## src/rtl/phase_seq.sv

```systemverilog
// phase_seq: multi-cycle instruction phase sequencer.
// Walks each instruction through fetch/decode/execute/memory/writeback,
// stretching phases on memory wait states and mult/div busy, counting
// retired instructions, and parking in a halted state when asked to stop.
module phase_seq (
  input  logic        clk,
  input  logic        reset,
  input  logic [5:0]  op,
  input  logic [5:0]  irfunc,
  input  logic [4:0]  regimm,
  input  logic        mem_ready,
  input  logic        md_busy,
  input  logic        halt_req,
  output logic [4:0]  p,
  output logic        md_start,
  output logic        illegal,
  output logic        halted,
  output logic [31:0] instr_cnt
);

  typedef enum logic [2:0] {
    S_F = 3'd0,
    S_D = 3'd1,
    S_E = 3'd2,
    S_M = 3'd3,
    S_W = 3'd4,
    S_H = 3'd5
  } state_e;

  typedef enum logic [2:0] {
    C_ALU,
    C_LOAD,
    C_STORE,
    C_BR,
    C_JMP,
    C_MD,
    C_ILL
  } cls_e;

  state_e      state_q, state_d;
  logic        e_held_q, e_held_d;  // execute has already lasted one cycle
  logic [31:0] instr_cnt_q;
  logic        retire;
  cls_e        cls;

  // Instruction class from the opcode, funct and rt fields.
  // NOTE: every signal written in a combinational block gets a default first;
  // a path that leaves one unassigned infers a latch.
  always_comb begin
    cls = C_ILL;
    case (op)
      6'b100011, 6'b100000, 6'b100100, 6'b100001, 6'b100101: cls = C_LOAD;
      6'b101011, 6'b101001, 6'b101000:                       cls = C_STORE;
      6'b000100, 6'b000101, 6'b000110, 6'b000111:            cls = C_BR;
      6'b000001: if (regimm == 5'b00000 || regimm == 5'b00001) cls = C_BR;
      6'b000010, 6'b000011:                                  cls = C_JMP;
      6'b001001, 6'b001100, 6'b001101, 6'b001110,
      6'b001010, 6'b001011, 6'b001111:                       cls = C_ALU;
      6'b000000: begin
        case (irfunc)
          6'b001000, 6'b001001:                         cls = C_JMP;
          6'b011000, 6'b011001, 6'b011010, 6'b011011:   cls = C_MD;
          6'b100000, 6'b100010, 6'b100011, 6'b100100,
          6'b100101, 6'b100110, 6'b100111, 6'b101010,
          6'b101011, 6'b000000, 6'b000010, 6'b000011,
          6'b000100, 6'b000110, 6'b000111, 6'b010000,
          6'b010001, 6'b010010, 6'b010011:              cls = C_ALU;
          default:                                      cls = C_ILL;
        endcase
      end
      default: cls = C_ILL;
    endcase
  end

  // Next-state logic, pulse outputs and the instruction-boundary decision.
  always_comb begin
    state_d  = state_q;
    retire   = 1'b0;
    md_start = 1'b0;
    illegal  = 1'b0;
    case (state_q)
      S_F: if (mem_ready) state_d = S_D;
      S_D: begin
        if (cls == C_ILL) begin
          illegal = 1'b1;
          retire  = 1'b1;
        end else begin
          state_d = S_E;
        end
      end
      S_E: begin
        md_start = (cls == C_MD) && !e_held_q;
        case (cls)
          C_LOAD, C_STORE: state_d = S_M;
          C_ALU, C_JMP:    state_d = S_W;
          C_MD:            if (e_held_q && !md_busy) state_d = S_W;
          default:         retire = 1'b1;  // branch (or an opcode that changed mid-flight)
        endcase
      end
      S_M: begin
        if (mem_ready) begin
          if (cls == C_STORE) retire  = 1'b1;
          else                state_d = S_W;
        end
      end
      S_W: retire  = 1'b1;
      S_H: state_d = S_H;
      default: state_d = S_F;  // unused encodings recover to fetch
    endcase
    if (retire) state_d = halt_req ? S_H : S_F;
  end

  assign e_held_d = (state_q == S_E) && (state_d == S_E);

  // State, execute-hold flag and retired-instruction counter.
  // NOTE: sequential state uses non-blocking assignments so every register
  // samples pre-edge values regardless of statement order.
  always_ff @(posedge clk) begin
    if (reset) begin
      state_q     <= S_F;
      e_held_q    <= 1'b0;
      instr_cnt_q <= '0;
    end else begin
      state_q  <= state_d;
      e_held_q <= e_held_d;
      if (retire) instr_cnt_q <= instr_cnt_q + 32'd1;
    end
  end

  // One-hot phase to the control unit; zero while halted.
  always_comb begin
    p = 5'b00000;
    case (state_q)
      S_F:     p = 5'b00001;
      S_D:     p = 5'b00010;
      S_E:     p = 5'b00100;
      S_M:     p = 5'b01000;
      S_W:     p = 5'b10000;
      default: p = 5'b00000;
    endcase
  end

  assign halted    = (state_q == S_H);
  assign instr_cnt = instr_cnt_q;

endmodule

```

## config.mk

```make
export PLATFORM = asap7
export DESIGN_NAME = phase_seq
export DESIGN_NICKNAME = d
export VERILOG_FILES = /design/src/rtl/phase_seq.sv
export SDC_FILE = /design/constraint.sdc
export NUM_CORES = 1
export LEC_CHECK = 0
export CELL_PAD_IN_SITES_DETAIL_PLACEMENT = 2
export CELL_PAD_IN_SITES_GLOBAL_PLACEMENT = 2
export CORE_MARGIN = 1
export CORE_UTILIZATION = 42
export CORNER = BC
export CTS_CLUSTER_SIZE = 10
export DETAILED_ROUTE_END_ITERATION = 10
export DONT_BUFFER_PORTS = 1
export GPL_TIMING_DRIVEN = 0
export PLACE_DENSITY_LB_ADDON = 0.1
export SYNTH_ARGS = -nofsm -noshare
export SYNTH_HDL_FRONTEND = slang
export SYNTH_SLANG_ARGS = --single-unit
```

## constraint.sdc

```tcl
# times in ps, capacitances in fF
create_clock -name clk -period 710 [get_ports clk]
set_input_delay 106.5 -clock clk [delete_from_list [all_inputs] [get_ports clk]]
set_output_delay 106.5 -clock clk [all_outputs]
set_load 2 [all_outputs]
```

-- Word level (Yosys, flattened, before mapping)
Memory sizes are Yosys's and may differ from the RTL's.
Index checks and enable logic that the tools add are counted.
- ROM bits: 192
- word-level logic and storage cells: 76
- memories kept: 1
- flip-flop bits (word level): 36
- RAM bits: 0
- bits in latches: 0
- memories (memory ; words ; bits a word ; read ports ; clocked after memory_dff ; write ports ; line ; source):
    (name not given) ; 64 ; 3 ; 1 ; 0 ; 0 ; 60 ; case (irfunc)
- bitwise logic cells: 0
- multipliers: 0
- multiplexer cells: 19
- reductions and logical operators: 18
- divide/modulo/power cells: 0
- shifts and indexed selects: 0
- add/sub/neg operators: 1
- equal/unequal tests: 34
- magnitude comparators: 0
- operators with widths (cell ; number):
    6-bit equality test, second input constant ; 8
    6-bit by 4-bit equality test with 1-bit output, second input constant ; 7
    32-bit by 1-bit adder with 32-bit output, second input constant ; 1
    5-bit one-hot mux with 5 select lines ; 1
    6-bit by 3-bit equality test with 1-bit output, second input constant ; 4
    3-bit two-way mux ; 8
    3-bit one-hot mux with 7 select lines ; 1
    3-bit one-hot mux with 6 select lines ; 1
    3-bit equality test, second input constant ; 5
    3-bit by 2-bit equality test with 1-bit output, second input constant ; 4
    6-bit by 2-bit equality test with 1-bit output, second input constant ; 2
    5-bit OR reduction ; 2
    3-bit one-hot mux with 3 select lines ; 1
    7-bit OR reduction ; 1
    3-bit by 1-bit equality test with 1-bit output, second input constant ; 2
    6-bit by 1-bit equality test with 1-bit output, second input constant ; 1
    3-bit zero test ; 2
    6-bit zero test ; 1
    1-bit two-way mux ; 6
    2-bit OR reduction ; 3
    5-bit by 1-bit equality test with 1-bit output, second input constant ; 1
    5-bit zero test ; 1
    1-bit one-hot mux with 4 select lines ; 1
    4-bit OR reduction ; 1
    other kinds (4) ; 7

-- Logic depth before layout (Yosys ltp)
Gate-level depths: netlist (run 1).
- depth after elaboration: 11
- mapped depth: 11

-- Least setup slack after synthesis (run 1)
Ideal clock, no wire load.
- kind: input-to-output
- start point: input op[2]
- end point: output illegal
- slack: 349.2 ps
- arrival: 254.3 ps
- stages on the path: 8
- data required time: 603.5 ps
- path through: BUFx2 OR2x2 OR5x1 AO21x1 AO221x1 NAND2x1 NAND2x1 NOR2x1
- longest elaborated chain between the ends: 6
- ends and longest elaborated chain (item ; line ; source):
    start: declaration ; 8 ; input logic [5:0] op,
    6-bit by 4-bit equality test with 1-bit output, or another cell as far along ; 51 ; case (op)
    7-bit OR reduction, or another cell as far along ; 51 ;
    3-bit one-hot mux with 7 select lines * ; 51 ;
    3-bit equality test * ; 84 ; if (cls == C_ILL) begin
    1-bit two-way mux * ; 84 ;
    1-bit two-way mux * ; 81 ; case (state_q)
    end: declaration ; 16 ; output logic illegal,
Mark *: on every way between the ends. The rest lies on a longest branch, timed or not.

-- Final worst setup path (run 1)
Ends and elaborated chain as after synthesis.

==> flow_summary.yaml, run 1 <==
clock_tree:
  cts.clk_slew.worst_paths_ps: 27
  cts_made_buffers: 5
  cts_buffer_depth: 2
  cts_sinks: 36
  htreeDepth: 2
  cts_tree: "done"
  ctsHoldBuffers: 0
  cts_resized: 0
  clock_latency_ps: 40
  postCtsSetupBuffers: 0
  root_buffer: "BUFx2"
worst_setup_path:
  worst_ep_required_time_ps: 604
  worst_setup_path_end_kind: "primary output"
  worst-path-buf-inv: 1
  start_kind: "input pin"
  slowest_stage: "OR5x1"
  crit_top_cell: "NAND2x1"
  cp-startpoint: "op[2]"
  cp_max_fo: 7
  critPathMaxStageDelay_ps: 36
  crit_chain: "BUFx2 > OR2x2 > OR5x1 > AO21x1 > AO221x1 > NAND2x1 > NAND2x1 > NOR2x1"
  arrival_ps: 268
  reg2reg_from: "instr_cnt[3]$_SDFFE_PP0P_"
  critical_path_class: "in2out"
  crit_family: "simple AND/OR/NAND/NOR gates"
timing:
  final-setup-viol-count: 0
  fin_crit_sh_pct: 52.7
  fin_skew_ps: 3.87
  fin_crit_ps: 374
  setup-tns-final_ps: 0
  max-slew-margin-rel_pct: 84.5
  finalMaxSlewViolations: 0
  tightest_slew_ps: 49.6
  rsz0062_at_grt: "no"
  fmax_ghz: 2.67
  finalHoldViolCount: 0
finish:
  nNetsFinal: 337
  diodes: 0
  layout-drive-gt1-share_pct: 21.8
  layout_commonest_cell: "INVx1"
  layout_common_cells: "INVx1 (50), DFFHQNx1 (36), OR3x1 (28), OAI21x1 (27), BUFx2 (21)"
  syn2layout_area_growth_pct: 8.22
status:
  status: "complete, no violations"
synth:
  yosys-top-cells-area: "DFFHQNx1 (30%), OAI21x1 (8.9%), OR3x1 (6.9%)"
  ys_types: 32
  syn_inst: 308
  synth_nets: 330
  yosysWarnings: 1
  avgSynthCellArea_um2: 0.115
  seq_area_frac_synth_pct: 29.6
  ys_seq_elements: 36
  syn_area_um2: 35.5
  yosys.area.top_type_share_pct: 29.6
  synth_top_area_cell: "DFFHQNx1"
place:
  io_buffers: 0
  finalWeightedCongestion: 0.515
  place_hpwl_um: 655
power:
  power.density_nw_per_um2: 6690
  leakage_nw: 23.1
  peakVddDrop_v: 0.00188
  p_total_uw: 257
die:
  start_util_pct: 43.6
  rows: 33
  fp.dieH_um: 11.2
  core_um2: 81.3
  ioPinCount: 62
  die_area_um2: 125
  fp.dieW_um: 11.2
grt:
  grt_pass1_wl_um: 1370
  grt_pass1_vias: 2818
  grt_max_degree: 12
  grt_overflow: 0
  grt.total_usage_pct: 8.52
drt:
  first_pass_iters: 3
  drt-initial-drc-count: 83
  routed-via-count: 2740
  drcViolationCount: 0
  viasPerCell: 7.17
  wl_per_cell_um: 2.19
  ant_nets: 0
  drt_wl_total_um: 837
worst_hold_path:
  hold_path.class: "reg2reg"
  hp-start: "instr_cnt[16]$_SDFFE_PP0P_"
job:
  maxCapViolations: 0
## stage by stage
stage / setup WS, ps / instance area, um2 / hold WS, ps / std cells / utilization (%)
global placement: 335 / 37.4 / 40.5 / 374 / 46.0
detailed placement: 334 / 37.4 / 40.8 / 374 / 46.0
CTS: 336 / 38.4 / 41.7 / 382 / 47.2
global route: 330 / 38.4 / 44.2 / 382 / 47.2
finish: 336 / 38.4 / 41.6 / 382 / 47.2
floorplan: 349 / 35.5 / 38.7 / 308 / -
## routing by layer
metal / track usage (%) / share of wire, % / routed length (um) / vias up
M6: 0 / 0 / 0 / 0
M2: 18.9 / 41 / 340 / 1506
M3: 17.0 / 48 / 398 / 102
M5: 2.06 / 4.2 / 35 / 0
M4: 3.44 / 7.5 / 63 / 37
M1: - / - / - / 1095
M7: 0 / 0 / 0 / -
## logic make-up after synthesis
group                  count (synthesis)  synth area share, %
AO/OA/AOI/OAI                         89                 29.2
AND/OR/NAND/NOR                      112                 30.1
buffers and inverters                 70                 10.6
XOR/XNOR                               1                0.452
flip-flops                            36                 29.6
## report_power, final
group | total (mW) | switching (mW) | leakage (nW) | internal (mW)
clock | 0.0609 | 0.0275 | 0.805 | 0.0333
sequential | 0.0890 | 0.00542 | 5.93 | 0.0835
combinational | 0.107 | 0.0691 | 16.3 | 0.0381
## synth_stat cells
master / count
OR3x1: 28
BUFx6f: 1
AO22x1: 2
AND3x1: 14
AOI211x1: 5
AND2x2: 4
OA211x2: 14
INVx1: 50
NOR2x1: 13
NAND3x1: 3
BUFx3: 4
AO32x1: 1
OR5x2: 1
DFFHQNx1: 36
OAI21x1: 27
NAND2x1: 10
OR2x4: 2
AOI21x1: 19
AO222x2: 1
OR4x2: 1
BUFx2: 15
AO221x1: 2
OR3x4: 1
OR2x2: 5
AO21x1: 13
XNOR2x2: 1
OR4x1: 17
OR5x1: 3
OR3x2: 6
OA21x2: 5
AND4x1: 3
AND5x1: 1
## path summary, 6_finish.rpt
path,endpoint,slack (ps),depth (start not counted)
max,illegal,336,8
max reg2reg,instr_cnt[25]$_SDFFE_PP0P_,395,9
min reg2reg,instr_cnt[16]$_SDFFE_PP0P_,42,1
min,instr_cnt[16]$_SDFFE_PP0P_,42,1
## final cells by class
class                      instances  area [um2]
multi-input combinational        202        21.2
clock buffer                       8       0.991
tap                               66        1.92
inverter                          50        2.19
buffer                            20        1.59
sequential                        36        10.5
fill                             562        42.9
## state kept, by name (all words and copies together), names as in the netlist
signal / count
instr_cnt: 32
e_held_q: 1
state_q: 3
(Power assumes the default switching activity.)
==> inputs of run 2 (changes only) <==
- ABC_AREA: default -> 1
- CORE_UTILIZATION: 42 -> 40
- clock period: 710 -> 380 ps (I/O delays scaled with it)
==> run 2 against run 1 <==
Net effect:
- final cell count is 34% higher
- via count is 16% higher
- die area is 35% higher
- critical path type is now reg2reg
- largest cell class unchanged
- highest routed layer unchanged
==> flow_summary.yaml, run 2 <==
worst_setup_path:
  cp_max_fo: 8
  crit_chain: "BUFx2 > NOR3x1 > NAND3x1 > NOR3x1 > NAND2x1 > NOR2x1 > NAND2x1 > XOR2x2 > NAND2x1 > AOI21x1"
  critical_path_class: "reg2reg"
  start_kind: "register"
  arrival_ps: 287
  worst_ep_required_time_ps: 415
  critPathCapture: "instr_cnt[29]$_SDFFE_PP0P_"
  rrSetupSlack_ps: 128
  worst_setup_path_end_kind: "register"
  r2r-end: "instr_cnt[29]$_SDFFE_PP0P_"
  reg2reg_from: "instr_cnt[0]$_SDFFE_PP0P_"
  r2r_cells: 10
  crit_top_cell: "NAND2x1"
  slowest_stage: "DFFHQNx1"
  critPathMaxStageDelay_ps: 38
  cp-startpoint: "instr_cnt[0]$_SDFFE_PP0P_"
place:
  io_buffers: 0
  dpl_cell_area_um2: 50.6
  place_hpwl_um: 814
  finalWeightedCongestion: 0.528
synth:
  ys_types: 28
  synth_top_area_cell: "DFFHQNx1"
  yosys.area.top_type_share_pct: 21.7
  avgSynthCellArea_um2: 0.114
  synth_nets: 447
  synth_common_cells: "NAND2x1 (83), INVx1 (61), AOI21x1 (54)"
  ys_async_sr_fraction_pct: 0
  ys_seq_elements: 36
  yosys-top-cells-area: "DFFHQNx1 (22%), NAND2x1 (15%), AOI21x1 (13%)"
  seq_area_frac_synth_pct: 21.7
  post-synth-top-count-cell: "NAND2x1"
  syn_inst: 425
  syn_area_um2: 48.3
  synthFlopType: "DFFHQNx1"
  yosysWarnings: 1
power:
  p_clk_share_pct: 23.9
  p_total_uw: 530
  p_switching_uw: 229
  comb_power_share_pct: 45.8
  peakVddDrop_v: 0.00339
  leakage_nw: 32.4
  power.internal_uw: 300
  power.density_nw_per_um2: 10200
  sw_frac_of_total_pct: 43.3
  p_seq_share_pct: 30.4
status:
  status: "complete, no violations"
clock_tree:
  cts_tree: "done"
  ctsHoldBuffers: 0
  cts_resized: 0
  htreeDepth: 2
  postCtsSetupBuffers: 0
  clock_latency_ps: 43
  cts_made_buffers: 5
  cts_sinks: 36
  root_buffer: "BUFx4"
  cts_buffer_depth: 2
  cts.clk_slew.worst_paths_ps: 20
timing:
  tightest_slew_ps: 68.0
  final-setup-viol-count: 0
  max-slew-margin-rel_pct: 78.8
  fin_skew_ps: 2.62
  setup-tns-final_ps: 0
  fin_crit_ps: 252
  finalHoldViolCount: 0
  rsz0062_at_grt: "no"
  fin_crit_sh_pct: 66.4
  finalMaxSlewViolations: 0
  fmax_ghz: 3.96
grt:
  grt.total_usage_pct: 7.43
  grt_pass1_vias: 3464
  grtUsagem3_pct: 16.0
  grt_overflow: 0
  m2_usage_pct: 15.6
  busiest_layer: "M3"
  grt_pass1_wl_um: 1630
  grt_max_degree: 13
  grt_use_m4_pct: 2.51
die:
  start_util_pct: 40.8
  core_um2: 118
  fp.dieH_um: 13.0
  fp.dieW_um: 13.0
  die_area_um2: 169
  rows: 40
  ioPinCount: 62
finish:
  nNetsFinal: 454
  layout_common_cells: "NAND2x1 (83), INVx1 (61), AOI21x1 (54), NOR2x1 (36), DFFHQNx1 (36)"
  layout-drive-gt1-share_pct: 20.8
  layout_commonest_cell: "NAND2x1"
  syn2layout_area_growth_pct: 7.06
  diodes: 0
  largest_reg_flops: 32
  finalInstanceArea_um2: 51.7
drt:
  routed-via-count: 3187
  viasPerCell: 6.21
  dr_wl_m4_um: 60
  first_pass_iters: 4
  drt_wl_total_um: 981
  drt-initial-drc-count: 8
  drcViolationCount: 0
  wl_per_cell_um: 1.91
  wl_m2_um: 385
  wl_m3_um: 490
  ant_nets: 0
worst_hold_path:
  hold_path.class: "in2reg"
job:
  maxCapViolations: 0
## run 2: per-stage QoR
stage / worst slack [ps] / util [%] / instances / hold WS, ps
after floorplan: 118 / - / 425 / 51.5
after global placement: 99.2 / 42.8 / 505 / 53.2
after detailed placement: 96.9 / 42.8 / 505 / 55.7
after CTS: 126 / 43.7 / 513 / 15.3
after global routing: 113 / 43.7 / 513 / 15.6
final: 128 / 43.7 / 513 / 16.5
## run 2: final cells by class
| class | count | area (um2) |
|---|---|---|
| flip-flops and latches | 36 | 10.5 |
| inverters | 73 | 3.40 |
| well taps | 80 | 2.33 |
| multi-input cells | 300 | 32.6 |
| clock buffers | 7 | 0.977 |
| fillers | 822 | 66.7 |
| clock inverters | 1 | 0.102 |
| plain buffers | 16 | 1.78 |
## run 2: worst min path at each step
stage	start	to	depth (start not counted)
5_1_grt	halt_req	state_q[2]$_SDFF_PP0_	2
6_report	halt_req	state_q[0]$_SDFF_PP0_	2
4_1_cts	halt_req	state_q[2]$_SDFF_PP0_	2
3_3_place_gp	instr_cnt[31]$_SDFFE_PP0P_	instr_cnt[31]$_SDFFE_PP0P_	3
3_5_place_dp	instr_cnt[31]$_SDFFE_PP0P_	instr_cnt[31]$_SDFFE_PP0P_	3
2_1_floorplan	instr_cnt[31]$_SDFFE_PP0P_	instr_cnt[31]$_SDFFE_PP0P_	3
## run 2: metal layers
layer | vias up | share of wire (%)
M4 | 46 | 6.1
M5 | 0 | 4.5
M3 | 87 | 50
M6 | 0 | 0
M2 | 1713 | 39
M7 | - | 0
M1 | 1341 | -
## run 2: critical path: cells and delay by family, from the launching register on
family | cells | cell delay, ps
AO/OA/AOI/OAI | 1 | 9
XOR/XNOR | 1 | 26
buffers and inverters | 1 | 21
flip-flops | 1 | 38
AND/OR/NAND/NOR | 7 | 143
## run 2: cells by family after synthesis
family                 share of synthesized area (%)
AND/OR/NAND/NOR                                 37.4
flip-flops                                      21.7
XOR/XNOR                                        8.96
AO/OA/AOI/OAI                                   21.2
buffers and inverters                           10.7
## run 2: power groups by stage
stage | Clock, mW | Combinational (mW) | Sequential, mW
floorplan | 0 | 0.219 | 0.165
global placement | 0 | 0.244 | 0.167
detailed placement | 0 | 0.246 | 0.167
CTS | 0.129 | 0.246 | 0.161
global route | 0.132 | 0.254 | 0.161
finish | 0.127 | 0.242 | 0.161
==> inputs of run 3 (changes only) <==
- ABC_AREA: 1 -> 0
- CORE_UTILIZATION: 40 -> 35
- clock period: 380 -> 204 ps (I/O delays scaled with it)
==> run 3 against run 2 <==
Net effect:
- sequential power increased by 91%
- the flow now finishes with violations (negative setup slack)
- non-clock buffer count grew 50
- die area is 14% lower
- largest cell class unchanged
- via count decreased by 5.1%
- clock skew up 0.43 ps
- sequential share of layout area rose by 3.2 points
- utilization grew 2.5 points
- register-to-register slack got worse by 210 ps
- critical path type unchanged
- critical path depth shrank 1
- first-iteration DRC count grew to 8.9 times the previous value
- worst hold slack worse by 10 ps
- clock-buffer cell count stayed put
==> flow_summary.yaml, run 3 (synthesized netlist as in run 1, its figures left out) <==
finish:
  layout-drive-gt1-share_pct: 34.9
  nNetsFinal: 383
  largest_reg_flops: 32
  multi_input_area_um2: 21.6
  seq_area_um2: 10.5
  syn2layout_area_growth_pct: 26.4
  layout_common_cells: "INVx1 (46), BUFx3 (36), DFFHQNx1 (34), OAI21x1 (27), OR3x1 (27)"
  fillers: 668
  utilization_pct: 46.2
  layout_commonest_cell: "INVx1"
  diodes: 0
worst_setup_path:
  critical_path_class: "reg2reg"
  r2r-end: "instr_cnt[28]$_SDFFE_PP0P_"
  r2r_cells: 9
  worst-path-buf-inv: 1
  crit_chain: "OR5x2 > OR3x2 > OR3x2 > OR2x6 > OR4x2 > BUFx6f > OR4x1 > OR3x1 > AOI21x1"
  crit_top_cell: "OR3x2"
  cp_max_fo: 8
  crit_family: "simple AND/OR/NAND/NOR gates"
  slowest_stage: "DFFHQNx1"
  arrival_ps: 316
  start_kind: "register"
  worst_ep_required_time_ps: 232
  rrSetupSlack_ps: -83
  critPathMaxStageDelay_ps: 46
  worst_setup_path_end_kind: "register"
  reg2reg_from: "instr_cnt[0]$_SDFFE_PP0P_"
place:
  dp_slack_ps: -101
  place_hpwl_um: 655
  io_buffers: 0
  finalWeightedCongestion: 0.520
grt:
  busiest_layer: "M2"
  grt_overflow: 0
  grt_max_degree: 11
  grt_pass1_wl_um: 1500
  m2_usage_pct: 18.7
  grt_pass1_vias: 2989
  grt.total_usage_pct: 7.87
  grtUsagem3_pct: 15.2
  grt_use_m4_pct: 2.28
timing:
  fin_crit_sh_pct: 141
  fin_skew_ps: 3.05
  fin_crit_ps: 287
  rsz0062_at_grt: "yes"
  setup-tns-final_ps: -1867
  finalWorstSetupSlack_ps: -83.2
  final-setup-viol-count: 38
  finalMaxSlewViolations: 0
  finalHoldViolCount: 0
  fmax_ghz: 3.48
  tightest_slew_ps: 52.9
  max-slew-margin-rel_pct: 83.5
worst_hold_path:
  hold_path.class: "in2reg"
  hp-start: "halt_req"
  whs_endpoint: "e_held_q$_SDFF_PP0_"
  hold_depth: 2
drt:
  drcViolationCount: 0
  routed-via-count: 3024
  ant_nets: 0
  drt-initial-drc-count: 71
  viasPerCell: 6.98
  drt_wl_total_um: 966
  wl_per_cell_um: 2.23
  first_pass_iters: 3
clock_tree:
  cts_made_buffers: 5
  cts_tree: "done"
  root_buffer: "BUFx2"
  clock_latency_ps: 39
  cts_buffer_depth: 2
  htreeDepth: 2
  cts.clk_slew.worst_paths_ps: 24
  cts_sinks: 36
power:
  leakage_nw: 33.8
  sw_frac_of_total_pct: 36.3
  p_switching_uw: 412
  power.density_nw_per_um2: 25300
  peakVddDrop_v: 0.00735
  comb_power_share_pct: 58.9
  power.internal_uw: 723
  p_clk_share_pct: 14.1
  p_seq_share_pct: 27.0
die:
  fp.dieH_um: 12.1
  die_area_um2: 146
  start_util_pct: 36.5
  fp.dieW_um: 12.1
  ioPinCount: 62
  rows: 36
  core_um2: 97.1
status:
  status: "finished with violations"
  violations: "negative setup slack"
job:
  maxCapViolations: 0
==> run 3: per-layer routing <==
metal | part of all wire [%] | vias up | routed length [um]
M7 | 0 | - | 0
M6 | 0 | 0 | 0
M5 | 3.4 | 0 | 33
M4 | 5.4 | 42 | 52
M3 | 47 | 120 | 451
M2 | 44 | 1676 | 428
M1 | - | 1186 | -
==> run 3: stage by stage <==
| step | power [mW] | cell area [um2] | std cells | hold slack [ps] |
|---|---|---|---|---|
| after floorplan | 0.716 | 36.4 | 308 | 38.7 |
| after global placement | 0.769 | 38.5 | 380 | 40.2 |
| after detailed placement | 0.769 | 38.5 | 380 | 40.7 |
| after CTS | 1.11 | 43.5 | 421 | 5.03 |
| after global routing | 1.17 | 44.9 | 433 | 6.03 |
| final | 1.14 | 44.9 | 433 | 6.46 |
==> run 3: cell type report <==
| type | instances | share of cell area, % |
|---|---|---|
| Multi-Input combinational cell | 202 | 48.2 |
| Inverter | 50 | 5.04 |
| Tap cell | 72 | 4.68 |
| Timing Repair Buffer | 47 | 11.6 |
| Buffer | 19 | 5.56 |
| Sequential cell | 36 | 23.5 |
| Clock buffer | 7 | 1.49 |
==> run 3: timing repair <==
item,in CTS,in global routing
hold buffers,0,0
pin swaps,26,26
endpoints found under the hold margin,0,0
resized for setup,35,12
setup buffers,31,11
setup endpoints to repair,38,38
cloned,4,2
==> run 3: how the worst max path moves through the flow <==
stage                              start                          to  slack (ps)  cells after the start
6_report       instr_cnt[0]$_SDFFE_PP0P_  instr_cnt[28]$_SDFFE_PP0P_         -83                      9
5_1_grt        instr_cnt[0]$_SDFFE_PP0P_  instr_cnt[28]$_SDFFE_PP0P_         -91                      9
4_1_cts        instr_cnt[0]$_SDFFE_PP0P_  instr_cnt[31]$_SDFFE_PP0P_         -88                      9
3_5_place_dp   instr_cnt[2]$_SDFFE_PP0P_  instr_cnt[25]$_SDFFE_PP0P_        -101                      9
3_3_place_gp   instr_cnt[2]$_SDFFE_PP0P_  instr_cnt[31]$_SDFFE_PP0P_        -102                      9
2_1_floorplan  instr_cnt[2]$_SDFFE_PP0P_  instr_cnt[31]$_SDFFE_PP0P_         -84                      9
==> run 3: power groups by stage <==
| stage | clock network [mW] | logic [mW] | registers [mW] |
|---|---|---|---|
| final | 0.160 | 0.669 | 0.307 |
| after CTS | 0.163 | 0.641 | 0.307 |
| after detailed placement | 0 | 0.449 | 0.320 |
| after global placement | 0 | 0.449 | 0.320 |
| after global routing | 0.173 | 0.690 | 0.308 |
| after floorplan | 0 | 0.399 | 0.317 |
